## src/rtl/dda_ctrl_pkg.sv

```systemverilog
// Shared constants and state encodings for the DDA command sequencer.
// Frame opcodes, reply codes and the main/transmit FSM state types.
package dda_ctrl_pkg;

  localparam int REG_SIZE = 10;
  localparam int OUT_SIZE = 4;
  localparam int TX_GUARD = 4;

  localparam logic [7:0] CMD_LOAD = 8'h4C;
  localparam logic [7:0] CMD_RUN  = 8'h52;
  localparam logic [7:0] CMD_SNAP = 8'h53;
  localparam logic [7:0] ACK      = 8'h4C;
  localparam logic [7:0] NAK      = 8'h15;

  // ST_TX covers the whole reply; the per-byte handshake lives in tx_state_t
  typedef enum logic [2:0] {
    ST_IDLE,
    ST_LOAD,
    ST_ARG,
    ST_RUN,
    ST_SNAP,
    ST_TX
  } ctrl_state_t;

  typedef enum logic [1:0] {
    TX_IDLE,
    TX_ISSUE,
    TX_HOLD,
    TX_DRAIN
  } tx_state_t;

endpackage

```

## src/rtl/dda_tx_byte.sv

```systemverilog
// Single-byte UART transmit handshake: issue, wait for busy (4-cycle guard), drain.
// tx_start one cycle after i_req; o_done when tx_busy is low in drain, where the next req is also taken.
module dda_tx_byte
  import dda_ctrl_pkg::*;
(
  input  logic       clk,
  input  logic       rst_n,
  input  logic       i_req,
  input  logic [7:0] i_dat,
  input  logic       i_tx_busy,
  output logic       o_tx_start,
  output logic [7:0] o_tx_byte,
  output logic       o_done
);

  tx_state_t  r_state;
  tx_state_t  w_next;
  logic [1:0] r_guard;
  logic [7:0] r_byte;
  logic       w_accept;

  assign w_accept   = (r_state == TX_IDLE) || ((r_state == TX_DRAIN) && !i_tx_busy);
  assign o_done     = (r_state == TX_DRAIN) && !i_tx_busy;
  assign o_tx_start = (r_state == TX_ISSUE);
  assign o_tx_byte  = r_byte;

  always_ff @(posedge clk or negedge rst_n) begin
    if (!rst_n) begin
      r_state <= TX_IDLE;
    end else begin
      r_state <= w_next;
    end
  end

  always_comb begin
    w_next = r_state;
    case (r_state)
      TX_IDLE:  if (i_req) w_next = TX_ISSUE;
      TX_ISSUE: w_next = TX_HOLD;
      // a UART that never raises busy must not hang the reply
      TX_HOLD:  if (i_tx_busy || (r_guard == 2'(TX_GUARD - 1))) w_next = TX_DRAIN;
      TX_DRAIN: if (!i_tx_busy) w_next = i_req ? TX_ISSUE : TX_IDLE;
      default:  w_next = TX_IDLE;
    endcase
  end

  always_ff @(posedge clk or negedge rst_n) begin
    if (!rst_n) begin
      r_guard <= '0;
      r_byte  <= '0;
    end else begin
      r_guard <= (r_state == TX_HOLD) ? r_guard + 2'd1 : 2'd0;
      if (i_req && w_accept) r_byte <= i_dat;
    end
  end

endmodule

```

## src/rtl/dda_seq_ctrl.sv

```systemverilog
// Host command sequencer for the posit DDA: parses L/R/S frames, loads parameters,
// steps the integrator K times and replies with a tear-free 4-byte snapshot of v1/v2.
module dda_seq_ctrl
  import dda_ctrl_pkg::*;
#(
  parameter int N       = 16,
  parameter int TIMEOUT = 50000
) (
  input  logic         clk,
  input  logic         rst_n,
  input  logic         rx_received,
  input  logic [7:0]   rx_byte,
  input  logic         rx_error,
  input  logic         tx_busy,
  output logic         tx_start,
  output logic [7:0]   tx_byte,
  input  logic [N-1:0] v1,
  input  logic [N-1:0] v2,
  output logic [N-1:0] ic1,
  output logic [N-1:0] ic2,
  output logic [N-1:0] vK_M,
  output logic [N-1:0] vD_M,
  output logic [N-1:0] dt,
  output logic         dda_load,
  output logic         dda_en,
  output logic         busy,
  output logic         ovr
);

  localparam int TW = $clog2(TIMEOUT);

  ctrl_state_t    r_state;
  ctrl_state_t    w_next;
  logic [7:0]     r_regs [REG_SIZE];
  logic [3:0]     r_idx;
  logic [7:0]     r_k_hi;
  logic [15:0]    r_cnt;
  logic [TW-1:0]  r_timer;
  logic [2*N-1:0] r_shadow;
  logic [1:0]     r_ridx;
  logic [1:0]     r_rlast;
  logic           r_ovr;
  logic           r_dda_load;

  logic           w_tx_req;
  logic [7:0]     w_tx_dat;
  logic           w_tx_done;
  logic           w_rx_ok;
  logic           w_timeout;
  logic           w_last_reg;
  logic [15:0]    w_k;

  function automatic logic [7:0] snap_sel(input logic [2*N-1:0] s, input logic [1:0] i);
    logic [7:0] b;
    case (i)
      2'd0:    b = s[2*N-1 -: 8];
      2'd1:    b = s[N +: 8];
      2'd2:    b = s[N-1 -: 8];
      default: b = s[7:0];
    endcase
    return b;
  endfunction

  assign w_rx_ok    = rx_received && !rx_error;
  assign w_timeout  = (r_timer == TW'(TIMEOUT - 1));
  assign w_last_reg = (r_idx == 4'(REG_SIZE - 1));
  assign w_k        = {r_k_hi, rx_byte};

  assign ic1      = {r_regs[0], r_regs[1]};
  assign ic2      = {r_regs[2], r_regs[3]};
  assign vK_M     = {r_regs[4], r_regs[5]};
  assign vD_M     = {r_regs[6], r_regs[7]};
  assign dt       = {r_regs[8], r_regs[9]};
  assign dda_load = r_dda_load;
  assign dda_en   = (r_state == ST_RUN);
  assign busy     = (r_state != ST_IDLE);
  assign ovr      = r_ovr;

  always_ff @(posedge clk or negedge rst_n) begin
    if (!rst_n) begin
      r_state <= ST_IDLE;
    end else begin
      r_state <= w_next;
    end
  end

  always_comb begin
    w_next   = r_state;
    w_tx_req = 1'b0;
    w_tx_dat = 8'h00;
    case (r_state)
      ST_IDLE: begin
        if (w_rx_ok) begin
          case (rx_byte)
            CMD_LOAD: w_next = ST_LOAD;
            CMD_RUN:  w_next = ST_ARG;
            CMD_SNAP: w_next = ST_SNAP;
            default: begin
              w_next   = ST_TX;
              w_tx_req = 1'b1;
              w_tx_dat = NAK;
            end
          endcase
        end
      end
      ST_LOAD: begin
        if (rx_error) begin
          w_next   = ST_TX;
          w_tx_req = 1'b1;
          w_tx_dat = NAK;
        end else if (rx_received) begin
          if (w_last_reg) begin
            w_next   = ST_TX;
            w_tx_req = 1'b1;
            w_tx_dat = ACK;
          end
        end else if (w_timeout) begin
          w_next = ST_IDLE;
        end
      end
      ST_ARG: begin
        if (rx_error) begin
          w_next   = ST_TX;
          w_tx_req = 1'b1;
          w_tx_dat = NAK;
        end else if (rx_received) begin
          if (r_idx == 4'd1) w_next = (w_k == 16'd0) ? ST_SNAP : ST_RUN;
        end else if (w_timeout) begin
          w_next = ST_IDLE;
        end
      end
      ST_RUN: begin
        if (r_cnt == 16'd1) w_next = ST_SNAP;
      end
      ST_SNAP: begin
        // shadow is being latched this cycle, so byte 0 comes straight from v1
        w_next   = ST_TX;
        w_tx_req = 1'b1;
        w_tx_dat = v1[N-1 -: 8];
      end
      ST_TX: begin
        if (w_tx_done) begin
          if (r_ridx == r_rlast) begin
            w_next = ST_IDLE;
          end else begin
            w_tx_req = 1'b1;
            w_tx_dat = snap_sel(r_shadow, r_ridx + 2'd1);
          end
        end
      end
      default: w_next = ST_IDLE;
    endcase
  end

  always_ff @(posedge clk or negedge rst_n) begin
    if (!rst_n) begin
      for (int i = 0; i < REG_SIZE; i++) r_regs[i] <= '0;
      r_idx      <= '0;
      r_k_hi     <= '0;
      r_cnt      <= '0;
      r_timer    <= '0;
      r_shadow   <= '0;
      r_ridx     <= '0;
      r_rlast    <= '0;
      r_ovr      <= 1'b0;
      r_dda_load <= 1'b0;
    end else begin
      r_dda_load <= (r_state == ST_LOAD) && w_rx_ok && w_last_reg;

      if ((r_state == ST_IDLE) && w_rx_ok) begin
        r_ovr <= 1'b0;
      end else if (rx_received &&
                   ((r_state == ST_RUN) || (r_state == ST_SNAP) || (r_state == ST_TX))) begin
        r_ovr <= 1'b1;
      end

      case (r_state)
        ST_IDLE: begin
          r_idx   <= '0;
          r_timer <= '0;
        end
        ST_LOAD: begin
          if (w_rx_ok) begin
            r_regs[r_idx] <= rx_byte;
            r_idx         <= r_idx + 4'd1;
            r_timer       <= '0;
          end else begin
            r_timer <= r_timer + 1'b1;
          end
        end
        ST_ARG: begin
          if (w_rx_ok) begin
            if (r_idx == 4'd0) r_k_hi <= rx_byte;
            r_idx   <= r_idx + 4'd1;
            r_cnt   <= w_k;
            r_timer <= '0;
          end else begin
            r_timer <= r_timer + 1'b1;
          end
        end
        ST_RUN:  r_cnt <= r_cnt - 16'd1;
        ST_SNAP: r_shadow <= {v1, v2};
        default: ;
      endcase

      if (w_tx_req) begin
        if (r_state == ST_TX) begin
          r_ridx <= r_ridx + 2'd1;
        end else begin
          r_ridx  <= 2'd0;
          r_rlast <= (r_state == ST_SNAP) ? 2'(OUT_SIZE - 1) : 2'd0;
        end
      end
    end
  end

  dda_tx_byte u_tx (
    .clk        (clk),
    .rst_n      (rst_n),
    .i_req      (w_tx_req),
    .i_dat      (w_tx_dat),
    .i_tx_busy  (tx_busy),
    .o_tx_start (tx_start),
    .o_tx_byte  (tx_byte),
    .o_done     (w_tx_done)
  );

endmodule

```

## config.mk

```make
export PLATFORM = asap7
export DESIGN_NAME = dda_seq_ctrl
export DESIGN_NICKNAME = d
export VERILOG_FILES = /design/src/rtl/dda_ctrl_pkg.sv /design/src/rtl/dda_tx_byte.sv /design/src/rtl/dda_seq_ctrl.sv
export SDC_FILE = /design/constraint.sdc
export NUM_CORES = 1
export LEC_CHECK = 0
export BUFFER_PORTS_ARGS = -buffer_cell BUFx4_ASAP7_75t_R
export CELL_PAD_IN_SITES_DETAIL_PLACEMENT = 1
export CELL_PAD_IN_SITES_GLOBAL_PLACEMENT = 2
export CORE_UTILIZATION = 35
export CORNER = BC
export CTS_CLUSTER_SIZE = 30
export DETAILED_ROUTE_END_ITERATION = 12
export GPL_TIMING_DRIVEN = 0
export MAX_ROUTING_LAYER = M5
export PLACE_DENSITY = 0.8
export SYNTH_ARGS = -nofsm -noshare
export SYNTH_HDL_FRONTEND = slang
export SYNTH_SLANG_ARGS = --single-unit
```

## constraint.sdc

```tcl
# times in ps, capacitances in fF
create_clock -name clk -period 200 [get_ports clk]
set_clock_uncertainty 10 [all_clocks]
set_input_delay 10 -clock clk [delete_from_list [all_inputs] [get_ports clk]]
set_output_delay 10 -clock clk [all_outputs]
set_load 5 [all_outputs]
```

* Word level (Yosys, flattened, before mapping) *
Index checks and enable logic that the tools add are counted.

storage, ports and cells
  register bits = 177
  bits of input ports = 45
  output and inout port bits = 93

cells by class
  $add $sub $neg = 5
  muxes and demuxes = 52
  bitwise gates (word level) = 2
  $lt $le $gt $ge = 2
  reductions and logical operators = 32
  eq/ne operators = 30

operators by type and width
  cell                     count
  $bwmux W80               1
  $pmux W16 S2             2
  $pmux W8 S5              1
  $mux W3                  12
  $demux W8 S4             1
  $mux W16                 2
  $eq A8 B7 Y1 const B     3
  $mux W8                  3
  $pmux W8 S3              1
  $mux W7                  3
  $pmux W3 S6              1
  $add A16 B1 Y16 const B  1
  $eq A16 B1 Y1 const B    1
  $eq A16 B16 Y1 const B   1
  $logic_not A16 Y1        1
  $sub A16 B1 Y16 const B  1
  $mux W5                  3
  $mux W2                  6
  $mux W1                  11
  $ne A2 B1 Y1 const B     5
  $pmux W3 S3              1
  $eq A2 B2 Y1 const B     4
  $logic_and A1 B1 Y1      8
  $ne A2 B2 Y1 const B     4
  30 further kinds         46

* Depth between registers and ports, before layout *
Gate-level depths: netlist of run 1.

  depth after elaboration = 8
  depth in mapped cells = 9
  depth with buffers taken out = 7

* Cells and area by module *
Synthesis of run 1 repeated with hierarchy kept, for this count alone.

unflattened totals
  cells, all modules = 931
  area total of the unflattened synthesis = 133.072 um^2

modules (own cells, without submodules)
  module        seq. area each (um^2)  area an instance (um^2)  cells each  instances
  dda_seq_ctrl  62.169                 122.953                  866         1
  dda_tx_byte   4.549                  10.119                   65          1

* Least setup slack after synthesis of run 1 *
No wires, ideal clock.

  path type = reg-to-reg
  start = reg r_state[1]
  end = reg r_idx[3]
  required time = 175.3 ps
  period minus slack after synthesis = 232.1 ps
  path slack = -32.1 ps
  data arrival time = 207.4 ps
  cell stages (with the launch flop) = 8
  setup time = 14.7 ps
  cell sequence = DFFASRHQNx1 > BUFx3 > AND3x1 > INVx2 > AO21x1 > OR4x1 > XNOR2x2 > AND2x2

between the ends
  longest elaborated chain between the ends = 4

RTL lines
  element                                                              RTL line             text
  from (decl)                                                          dda_seq_ctrl.sv:32   ctrl_state_t r_state;
  from (signal assigned)                                               dda_seq_ctrl.sv:83   r_state <= w_next;
  $eq A3 B1 Y1 or $eq A3 B2 Y1 (tied branches)                         dda_seq_ctrl.sv:177  case (r_state)
  $reduce_or A2 Y1 (no source line)                                    n/a
  $ne A2 B1 Y1 (no source line) or $reduce_bool A2 Y1 (tied branches)  n/a
  $reduce_and A2 Y1 (no source line)                                   n/a
  to (signal assigned)                                                 dda_seq_ctrl.sv:185  r_idx <= r_idx + 4'd1;
  to (signal assigned)                                                 dda_seq_ctrl.sv:194  r_idx <= r_idx + 4'd1;
  to (decl)                                                            dda_seq_ctrl.sv:35   logic [3:0] r_idx;

Several ways; a longest one is shown, not always the timed one.
A chain may end at the register's enable or synchronous reset.

* Worst setup path in the final report of run 1 *
  start = reg r_state[0]
  end = reg u_tx.r_byte[7], in the netlist u_tx.o_tx_byte[7]

between the ends
  longest elaborated chain between the ends = 3

RTL lines
  element                                     RTL line            text
  $eq A3 B3 Y1, or another cell as far along  dda_seq_ctrl.sv:91  case (r_state)
  $pmux W1 S5                                 dda_seq_ctrl.sv:91
  $logic_and A1 B1 Y1                         dda_tx_byte.sv:53   if (i_req && w_accept) r_byte <= i_dat;
  to (signal assigned)                        dda_tx_byte.sv:53
  to (decl)                                   dda_tx_byte.sv:19   logic [7:0] r_byte;

Several ways; a longest one is shown, not always the timed one.

==> impl_metrics.tcl, run 1 <==
set metrics [dict create \
    drive_gt1_frac 0.4370 \
    gp_congestion 0.6197 \
    synth_seq_area_share 0.5127 \
    endpoint_kind "flop" \
    cts_sinks 176 \
    final_common_cell "BUFx2" \
    vdd_drop_max_mv 10.40 \
    slew_viol_final 0 \
    synth-seq-cells 176 \
    start_kind "flop" \
    numCtsBuffers 17 \
    required_ps 239 \
    initial_core_util 0.3531 \
    synth_xor_area_frac 0.009971 \
    period_minus_slack_ps 232.2 \
    failed_checks "negative setup slack" \
    crit_type "flop to flop" \
    ys.flop_type "DFFASRHQNx1" \
    ant_nets 0 \
    nets 1579 \
    drtPass1Iterations 4 \
    die-area_um2 452.9 \
    slew_headroom 0.5319 \
    cp_max_fo 8 \
    io_buffers 136 \
    synthSimpleGateAreaFrac 0.1977 \
    track_usage 0.1303 \
    max-cap-violations 0 \
    reg2regPathDepth 9 \
    die_height_um 21.28 \
    syn_area_per_cell_um2 0.1413 \
    gr-total-overflow 0 \
    core_um2 368.5 \
    layout_setup_ws_ps -32.20 \
    setup_viol 157 \
    regArea_um2 66.72 \
    rsz0062_at_grt "yes" \
    r2r_start "r_state[0]" \
    cts_max_path_buffers 2 \
    rrSetupSlack_ps -32 \
    grt_start_max_net_pins 69 \
    antenna_cells 0 \
    synthesis.area_um2 130.1 \
    grt_pass1_wl_um 5730 \
    p_leak_uw 0.1271 \
    ys_async_sr_fraction 1.000 \
    areaGrowthSynthToFinish_pct 50.15 \
    yosysUniqueCellTypes 41 \
    drc_errors 0 \
    clkLatencyLatePin_ps 67 \
    ios 138 \
    first_global_vias 10340 \
    holdWs_ps 2.499 \
    synth_compound_area_frac 0.1938 \
    drt_iter0_drc 211 \
    place_inst 1376 \
    tightestPinTransition_ps 149.8 \
    drt-wirelength-per-cell_um 2.265 \
    finalPower_uw 6506 \
    place_area_um2 158.5 \
    via_count 10980 \
    final_area_um2 195.4 \
    fin_crit_sh 1.161 \
    synth_comb_area_leader "simple AND/OR/NAND/NOR gates" \
    dp_hpwl_um 2249 \
    multiInputGateArea_um2 56.59 \
    wl_um 3826 \
    instances_no_fill 1689 \
    h-tree-depth 4 \
    power.density_nw_per_um2 33290 \
    fillers 2549 \
    rr_endpoint "u_tx.o_tx_byte[7]" \
    hold_violations 0 \
    clk_pin_slew_ps 14 \
    hp-class "input port to async pin" \
    yosysWarnings 1 \
    ctsRootBufferMaster "BUFx4" \
    fp.dieW_um 21.28 \
    synthAdderAreaFrac 0 \
    critPathArrivalTime_ps 271 \
    status "finished with violations" \
    cts_tree "built" \
    syn_inst 921 \
    rows 71 \
    fmax_mhz 4307 \
    drt-vias-per-instance 6.499 \
    final_cell_mix "BUFx2, DFFASRHQNx1, TIEHIx1" \
]
## cell usage after synthesis (7+ instances only)
master | instances | area share
AND2x2 | 35 | 0.024
AND3x1 | 35 | 0.024
AND4x1 | 12 | 0.0094
AND5x1 | 7 | 0.0063
AO21x1 | 153 | 0.10
AO32x1 | 7 | 0.0063
AOI21x1 | 9 | 0.0081
BUFx2 | 36 | 0.020
BUFx3 | 15 | 0.010
DFFASRHQNx1 | 176 | 0.51
INVx1 | 146 | 0.049
NAND2x1 | 34 | 0.023
NOR2x1 | 112 | 0.075
OA211x2 | 15 | 0.013
OA21x2 | 32 | 0.025
OAI21x1 | 14 | 0.013
OR2x2 | 7 | 0.0047
OR3x1 | 14 | 0.0094
OR4x1 | 12 | 0.0094
## what timing repair did
action,4_1_cts,5_1_grt
setup buffers,59,22
gates cloned,9,4
setup endpoints to repair,166,163
hold endpoints to repair,291,1
gates resized for setup,107,81
hold buffers,191,1
pin swaps,29,23
## area by class of cell
cell class / count / area share
Inverter: 148 / 0.03432
Tap cell: 142 / 0.02119
Clock buffer: 20 / 0.02052
Buffer: 54 / 0.04126
Multi-Input combinational cell: 540 / 0.2896
Sequential cell: 176 / 0.3414
Timing Repair Buffer: 421 / 0.2041
Clock inverter: 12 / 0.008133
Tie cell: 176 / 0.03940
## sequential cells by signal, indices dropped and copies added (netlist names)
signal,count
ovr,1
r_rlast,1
dt,16
r_idx,4
r_ridx,2
r_k_hi,8
ic1,16
r_cnt,16
ic2,16
dda_load,1
u_tx.o_tx_byte,8
vD_M,16
vK_M,16
u_tx.r_state,2
u_tx.r_guard,2
r_state,3
r_timer,16
r_shadow,32
## critical path, stage by stage (launching register included)
cell	delay [ps]
DFFASRHQNx1	43
BUFx6f	16
BUFx12f	14
XOR2x1	18
AND2x4	17
AO32x2	27
NOR3x2	14
BUFx6f	17
NOR2x2	15
OA22x2	21
## how the worst max path moves through the flow
stage	start	endpoint	slack, ps
floorplan	r_timer[0]	r_timer[10]	-30
global placement	r_state[1]	r_k_hi[4]	-51
detailed placement	r_state[1]	r_k_hi[4]	-51
CTS	r_state[0]	u_tx.o_tx_byte[3]	-29
global route	r_state[0]	u_tx.o_tx_byte[7]	-37
finish	r_state[0]	u_tx.o_tx_byte[7]	-32
## routing by layer
metal	wire length, um	GRT usage	part of all wire	up-vias
M5	80	0.02281	0.021	0
M6	0	-	0	0
M2	1471	0.2275	0.38	6200
M4	265	0.02241	0.069	79
M3	2009	0.2132	0.53	627
M7	0	-	0	-
M1	-	-	-	4070
## where the power goes
group | switching (uW) | leakage [uW] | internal (uW)
Combinational | 1560 | 0.101 | 1700
Sequential | 300 | 0.0212 | 1760
Clock | 567 | 0.00473 | 606
Total | 2430 | 0.127 | 4070
## per-stage QoR
stage,setup slack (ps),setup TNS [ps],util
finish,-32.20,-2691,0.5302
global route,-37.24,-3527,0.5302
CTS,-29.19,-1935,0.5123
detailed placement,-51.22,-3367,0.4300
global placement,-50.71,-3183,0.4283
floorplan,-29.87,-752.3,-
## cells by family (layout without fill, tap and decap cells)
| kind of cell | Yosys count | count (layout) |
|---|---|---|
| buffers and inverters | 204 | 655 |
| XOR/XNOR | 8 | 8 |
| AND/OR/NAND/NOR | 279 | 279 |
| flip-flops | 176 | 176 |
| AO/OA/AOI/OAI | 253 | 253 |
| other | 1 | 176 |
No activity file was read; power rests on OpenSTA's default activity.
==> run 2: changes to the inputs <==
PLACE_DENSITY = 0.89   (was 0.8)
==> run 2 against run 1 <==
Against the previous run: the flow still finishes with violations (negative setup slack); sequential power about the same; highest routed layer unchanged; sequential cell count unchanged; worst setup slack worse by 0.73 ps; critical endpoint is now dt[12]; via count up 2.1%; largest power group unchanged; register-to-register slack about the same; critical path depth unchanged; design area down 0.51%; worst hold slack better by 1.3 ps; final cell count down 0.18%; die area unchanged.
==> impl_metrics.tcl, run 2 (synthesized netlist as in run 1, its figures left out) <==
set metrics [dict create \
    grt_pass1_wl_um 5974 \
    slew_viol_final 0 \
    grt_start_max_net_pins 68 \
    layout_setup_ws_ps -32.93 \
    dp_hpwl_um 2244 \
    core_um2 368.5 \
    fin_crit_sh 1.165 \
    die_height_um 21.28 \
    clk_pin_slew_ps 14 \
    ant_nets 0 \
    gr-total-overflow 0 \
    numCtsBuffers 17 \
    rsz0062_at_grt "yes" \
    nets 1576 \
    failed_checks "negative setup slack" \
    drtPass1Iterations 4 \
    drive_gt1_frac 0.4411 \
    pre_cts_slack_ps -49.71 \
    final_common_cell "BUFx2" \
    largest_register "r_shadow" \
    setup_viol 139 \
    fmax_mhz 4293 \
    holdWs_ps 3.816 \
    initial_core_util 0.3531 \
    die-area_um2 452.9 \
    antenna_cells 0 \
    drt-wirelength-per-cell_um 2.338 \
    h-tree-depth 4 \
    clkLatencyLatePin_ps 68 \
    start_kind "flop" \
    instances_no_fill 1686 \
    rows 71 \
    ctsRootBufferMaster "BUFx4" \
    ios 138 \
    wl_m2_um 1425 \
    areaGrowthSynthToFinish_pct 49.37 \
    power.density_nw_per_um2 32560 \
    cts_sinks 176 \
    place_inst 1376 \
    io_buffers 136 \
    fp.dieW_um 21.28 \
    drc_errors 0 \
    p_leak_uw 0.1248 \
    required_ps 251 \
    crit_type "flop to flop" \
    first_global_vias 10570 \
    cts_max_path_buffers 2 \
    wl_m3_um 2063 \
    via_count 11210 \
    hp-class "input port to async pin" \
    endpoint_kind "flop" \
    largest_reg_flops 32 \
    status "finished with violations" \
    period_minus_slack_ps 232.9 \
    cp_max_fo 6 \
    m4_wirelength_um 364 \
    cts_tree "built" \
    slew_headroom 0.4771 \
    gp_congestion 0.6191 \
    track_usage 0.1363 \
    max-cap-violations 0 \
    tightestPinTransition_ps 167.3 \
    hold_violations 0 \
    final_cell_mix "BUFx2, DFFASRHQNx1, TIEHIx1" \
    critPathArrivalTime_ps 284 \
    wl_um 3942 \
    drt-vias-per-instance 6.646 \
    rrSetupSlack_ps -33 \
    drt_iter0_drc 251 \
    vdd_drop_max_mv 9.459 \
]
## run 2: cell count changes in the layout (fill, tap and decap cells not counted), moves of 3 or more
| cell | before | now |
|---|---|---|
| BUFx12f | 20 | 14 |
| NOR2x2 | 44 | 52 |
| BUFx6f | 57 | 47 |
| INVx3 | 4 | 1 |
| NOR2x1 | 69 | 61 |
| BUFx3 | 46 | 58 |
## run 2: worst max-delay path: stages (launching register included)
cell,delay [ps]
DFFASRHQNx1,47
BUFx3,20
BUFx3,14
AND5x2,30
BUFx3,16
BUFx3,12
AND5x2,28
BUFx6f,21
NOR2x2,8
AO21x1,17
## run 2: metrics by stage
stage                     setup TNS, ps  total power [uW]  instance area, um^2    util
after floorplan                  -752.3              4017                139.8       -
after global placement            -3068              4652                157.8  0.4283
after detailed placement          -3158              4676                158.5  0.4300
after CTS                         -1887              6164                189.9  0.5152
after global routing              -3382              6498                194.4  0.5275
final                             -2706              6330                194.4  0.5275
## run 2: cell type report
cell class,instances,area (um^2)
multi-input combinational,540,56.86
sequential,176,66.72
timing repair buffer,419,39.03
tap,142,4.141
clock inverter,15,2.872
fill,2520,174.1
tie,176,7.698
inverter,148,6.721
buffer,53,6.984
clock buffer,17,3.368
## run 2: what timing repair did
item                                   in CTS  in global routing
cloned                                      9                  2
setup endpoints to repair                 167                163
hold buffers                              193                  0
gates resized for setup                   102                 63
setup buffers                              61                 16
endpoints found under the hold margin     227                  0
pin swaps                                  37                 16
## run 2: layer usage
layer,GRT usage,share of wire,vias to the layer above
M1,-,-,4064
M2,0.2302,0.36,6347
M3,0.2252,0.52,715
M4,0.03020,0.092,79
M5,0.02254,0.023,0
M6,-,0,0
M7,-,0,-
## run 2: worst paths after layout
check / startpoint / to / cells after the start
min: rst_n / ic1[15] / 6
max: r_state[1] / dt[12] / 9
max reg2reg: r_state[1] / dt[12] / 9
min in group clk: rx_byte[4] / r_cnt[4] / 6
max in group asynchronous: rst_n / r_shadow[2] / 6
min reg2reg: r_cnt[14] / r_cnt[14] / 1
## run 2: report_power, final
part	leakage [uW]	internal [uW]	total [uW]	switching [uW]
Clock	0.00460	540	1160	615
Sequential	0.0212	1760	2080	315
Combinational	0.0990	1550	3100	1540
==> run 3: changes to the inputs <==
SKIP_LAST_GASP = 1   (was default)
==> run 3 against run 2 <==
Against the previous run: the flow still finishes with violations (negative setup slack); via count grew 0.18%; routed wire length grew 0.66%; non-clock buffer count is the same; design area is essentially flat; critical path depth is the same; core utilization is essentially flat; combinational power is essentially flat; die area is the same; sequential share of layout area is essentially flat; sequential cell count is the same; register-to-register slack is essentially flat; critical path type unchanged; largest cell class unchanged; largest power group unchanged.
==> impl_metrics.tcl, run 3 (synthesized netlist as in run 1, its figures left out) <==
set metrics [dict create \
    status "finished with violations" \
    failed_checks "negative setup slack" \
    cts_tree "built" \
    gr-total-overflow 0 \
    io_buffers 136 \
    path_cells "BUFx6f -> BUFx12f -> XOR2x1 -> AND2x4 -> AO32x2 -> NOR3x2 -> BUFx6f -> OR5x1 -> OA21x2" \
    ant_nets 0 \
    grt_start_max_net_pins 68 \
    rr_endpoint "u_tx.o_tx_byte[6]" \
    cp_max_fo 7 \
    largest_reg_flops 32 \
    wl_m2_um 1423 \
    final_cell_mix "BUFx2, DFFASRHQNx1, TIEHIx1" \
    drtPass1Iterations 4 \
    cts_max_path_buffers 2 \
    slew_headroom 0.4175 \
    drt-vias-per-instance 6.658 \
    rrSetupSlack_ps -34 \
    cts_sinks 176 \
    hold_violations 0 \
    power.density_nw_per_um2 32590 \
    dp_hpwl_um 2244 \
    rows 71 \
    required_ps 241 \
    fin_crit_sh 1.172 \
    clk_pin_slew_ps 14 \
    die_height_um 21.28 \
    holdWs_ps 2.582 \
    r2r_start "r_state[0]" \
    slew_viol_final 0 \
    wl_um 3968 \
    numCtsBuffers 17 \
    endpoint_kind "flop" \
    utilization 0.5274 \
    drive_gt1_frac 0.4411 \
    cpMostUsedCell "BUFx6f" \
    initial_core_util 0.3531 \
    start_kind "flop" \
    max-cap-violations 0 \
    critPathArrivalTime_ps 275 \
    crit_type "flop to flop" \
    rsz0062_at_grt "yes" \
    drc_errors 0 \
    tightestPinTransition_ps 186.4 \
    wl_m3_um 2062 \
    via_count 11230 \
    vdd_drop_max_mv 9.486 \
    ios 138 \
    areaGrowthSynthToFinish_pct 49.35 \
    fp.dieW_um 21.28 \
    gp_congestion 0.6191 \
    ctsRootBufferMaster "BUFx4" \
    m4_wirelength_um 380 \
    h-tree-depth 4 \
    nets 1576 \
    drt_iter0_drc 292 \
    hp-class "input port to async pin" \
    layout_setup_ws_ps -34.38 \
    core_um2 368.5 \
    track_usage 0.1374 \
    fmax_mhz 4267 \
    antenna_cells 0 \
    drt-wirelength-per-cell_um 2.353 \
    slowest_stage "DFFASRHQNx1" \
    slowest_delay_ps 43 \
    p_leak_uw 0.1247 \
    grt_pass1_wl_um 6025 \
    largest_register "r_shadow" \
    period_minus_slack_ps 234.4 \
    final_common_cell "BUFx2" \
    clkLatencyLatePin_ps 68 \
    die-area_um2 452.9 \
    setup_viol 139 \
    first_global_vias 10660 \
    reg2regPathDepth 9 \
]
==> run 3: cell types whose count changed in the layout (fill, tap and decap cells not counted) <==
cell    delta
BUFx4f     +1
BUFx6f     -1
==> run 3: worst max-delay path by stage <==
stage | startpoint | endpoint | slack (ps) | depth (start not counted)
after floorplan | r_timer[0] | r_timer[10] | -30 | 6
after global placement | r_state[1] | r_k_hi[4] | -51 | 7
after detailed placement | r_state[1] | r_k_hi[4] | -50 | 7
after CTS | r_state[0] | u_tx.o_tx_byte[0] | -29 | 9
after global routing | r_state[0] | u_tx.o_tx_byte[6] | -38 | 9
final | r_state[0] | u_tx.o_tx_byte[6] | -34 | 9
==> run 3: per-layer routing <==
metal,up-vias,part of all wire,GRT usage
M4,105,0.096,0.03328
M7,-,0,-
M3,728,0.52,0.2248
M1,4064,-,-
M5,0,0.026,0.02423
M2,6328,0.36,0.2305
M6,0,0,-
==> run 3: power breakdown <==
group          internal, uW  switching, uW
clock network           540            617
registers              1760            315
logic                  1550           1550
total                  3850           2480
==> run 3: cell type report <==
| cell class | count | area (um^2) |
|---|---|---|
| fill | 2524 | 174.2 |
| buffer | 53 | 6.984 |
| sequential | 176 | 66.72 |
| clock inverter | 15 | 2.872 |
| timing repair buffer | 419 | 39.00 |
| multi-input combinational | 540 | 56.86 |
| clock buffer | 17 | 3.368 |
| tap | 142 | 4.141 |
| inverter | 148 | 6.721 |
| tie | 176 | 7.698 |
==> run 3: per-stage QoR <==
step	setup TNS, ps	total power [uW]	cell area [um^2]	setup WS [ps]	instances
after floorplan	-752.3	4017	139.8	-29.87	1096
after global placement	-3068	4652	157.8	-50.75	1374
after detailed placement	-3158	4676	158.5	-49.71	1376
after CTS	-1894	6160	189.8	-28.90	1670
after global routing	-3379	6500	194.4	-38.49	1686
final	-2734	6334	194.4	-34.38	1686
==> run 3: timing repair <==
action                                  4_1_cts  5_1_grt
hold endpoints to repair                    227        0
gates resized for setup                     100       64
pin swaps                                    37       16
hold buffers                                193        0
endpoints found under the setup margin      167      164
setup buffers                                61       16
cloned                                        9        2
==> run 3: critical path, delay by kind of cell (launching register included) <==
kind | cells | cell delay, ps
buf+inv | 3 | 48
simple gates | 3 | 47
compound gates | 2 | 46
flops | 1 | 43
xor+xnor | 1 | 20
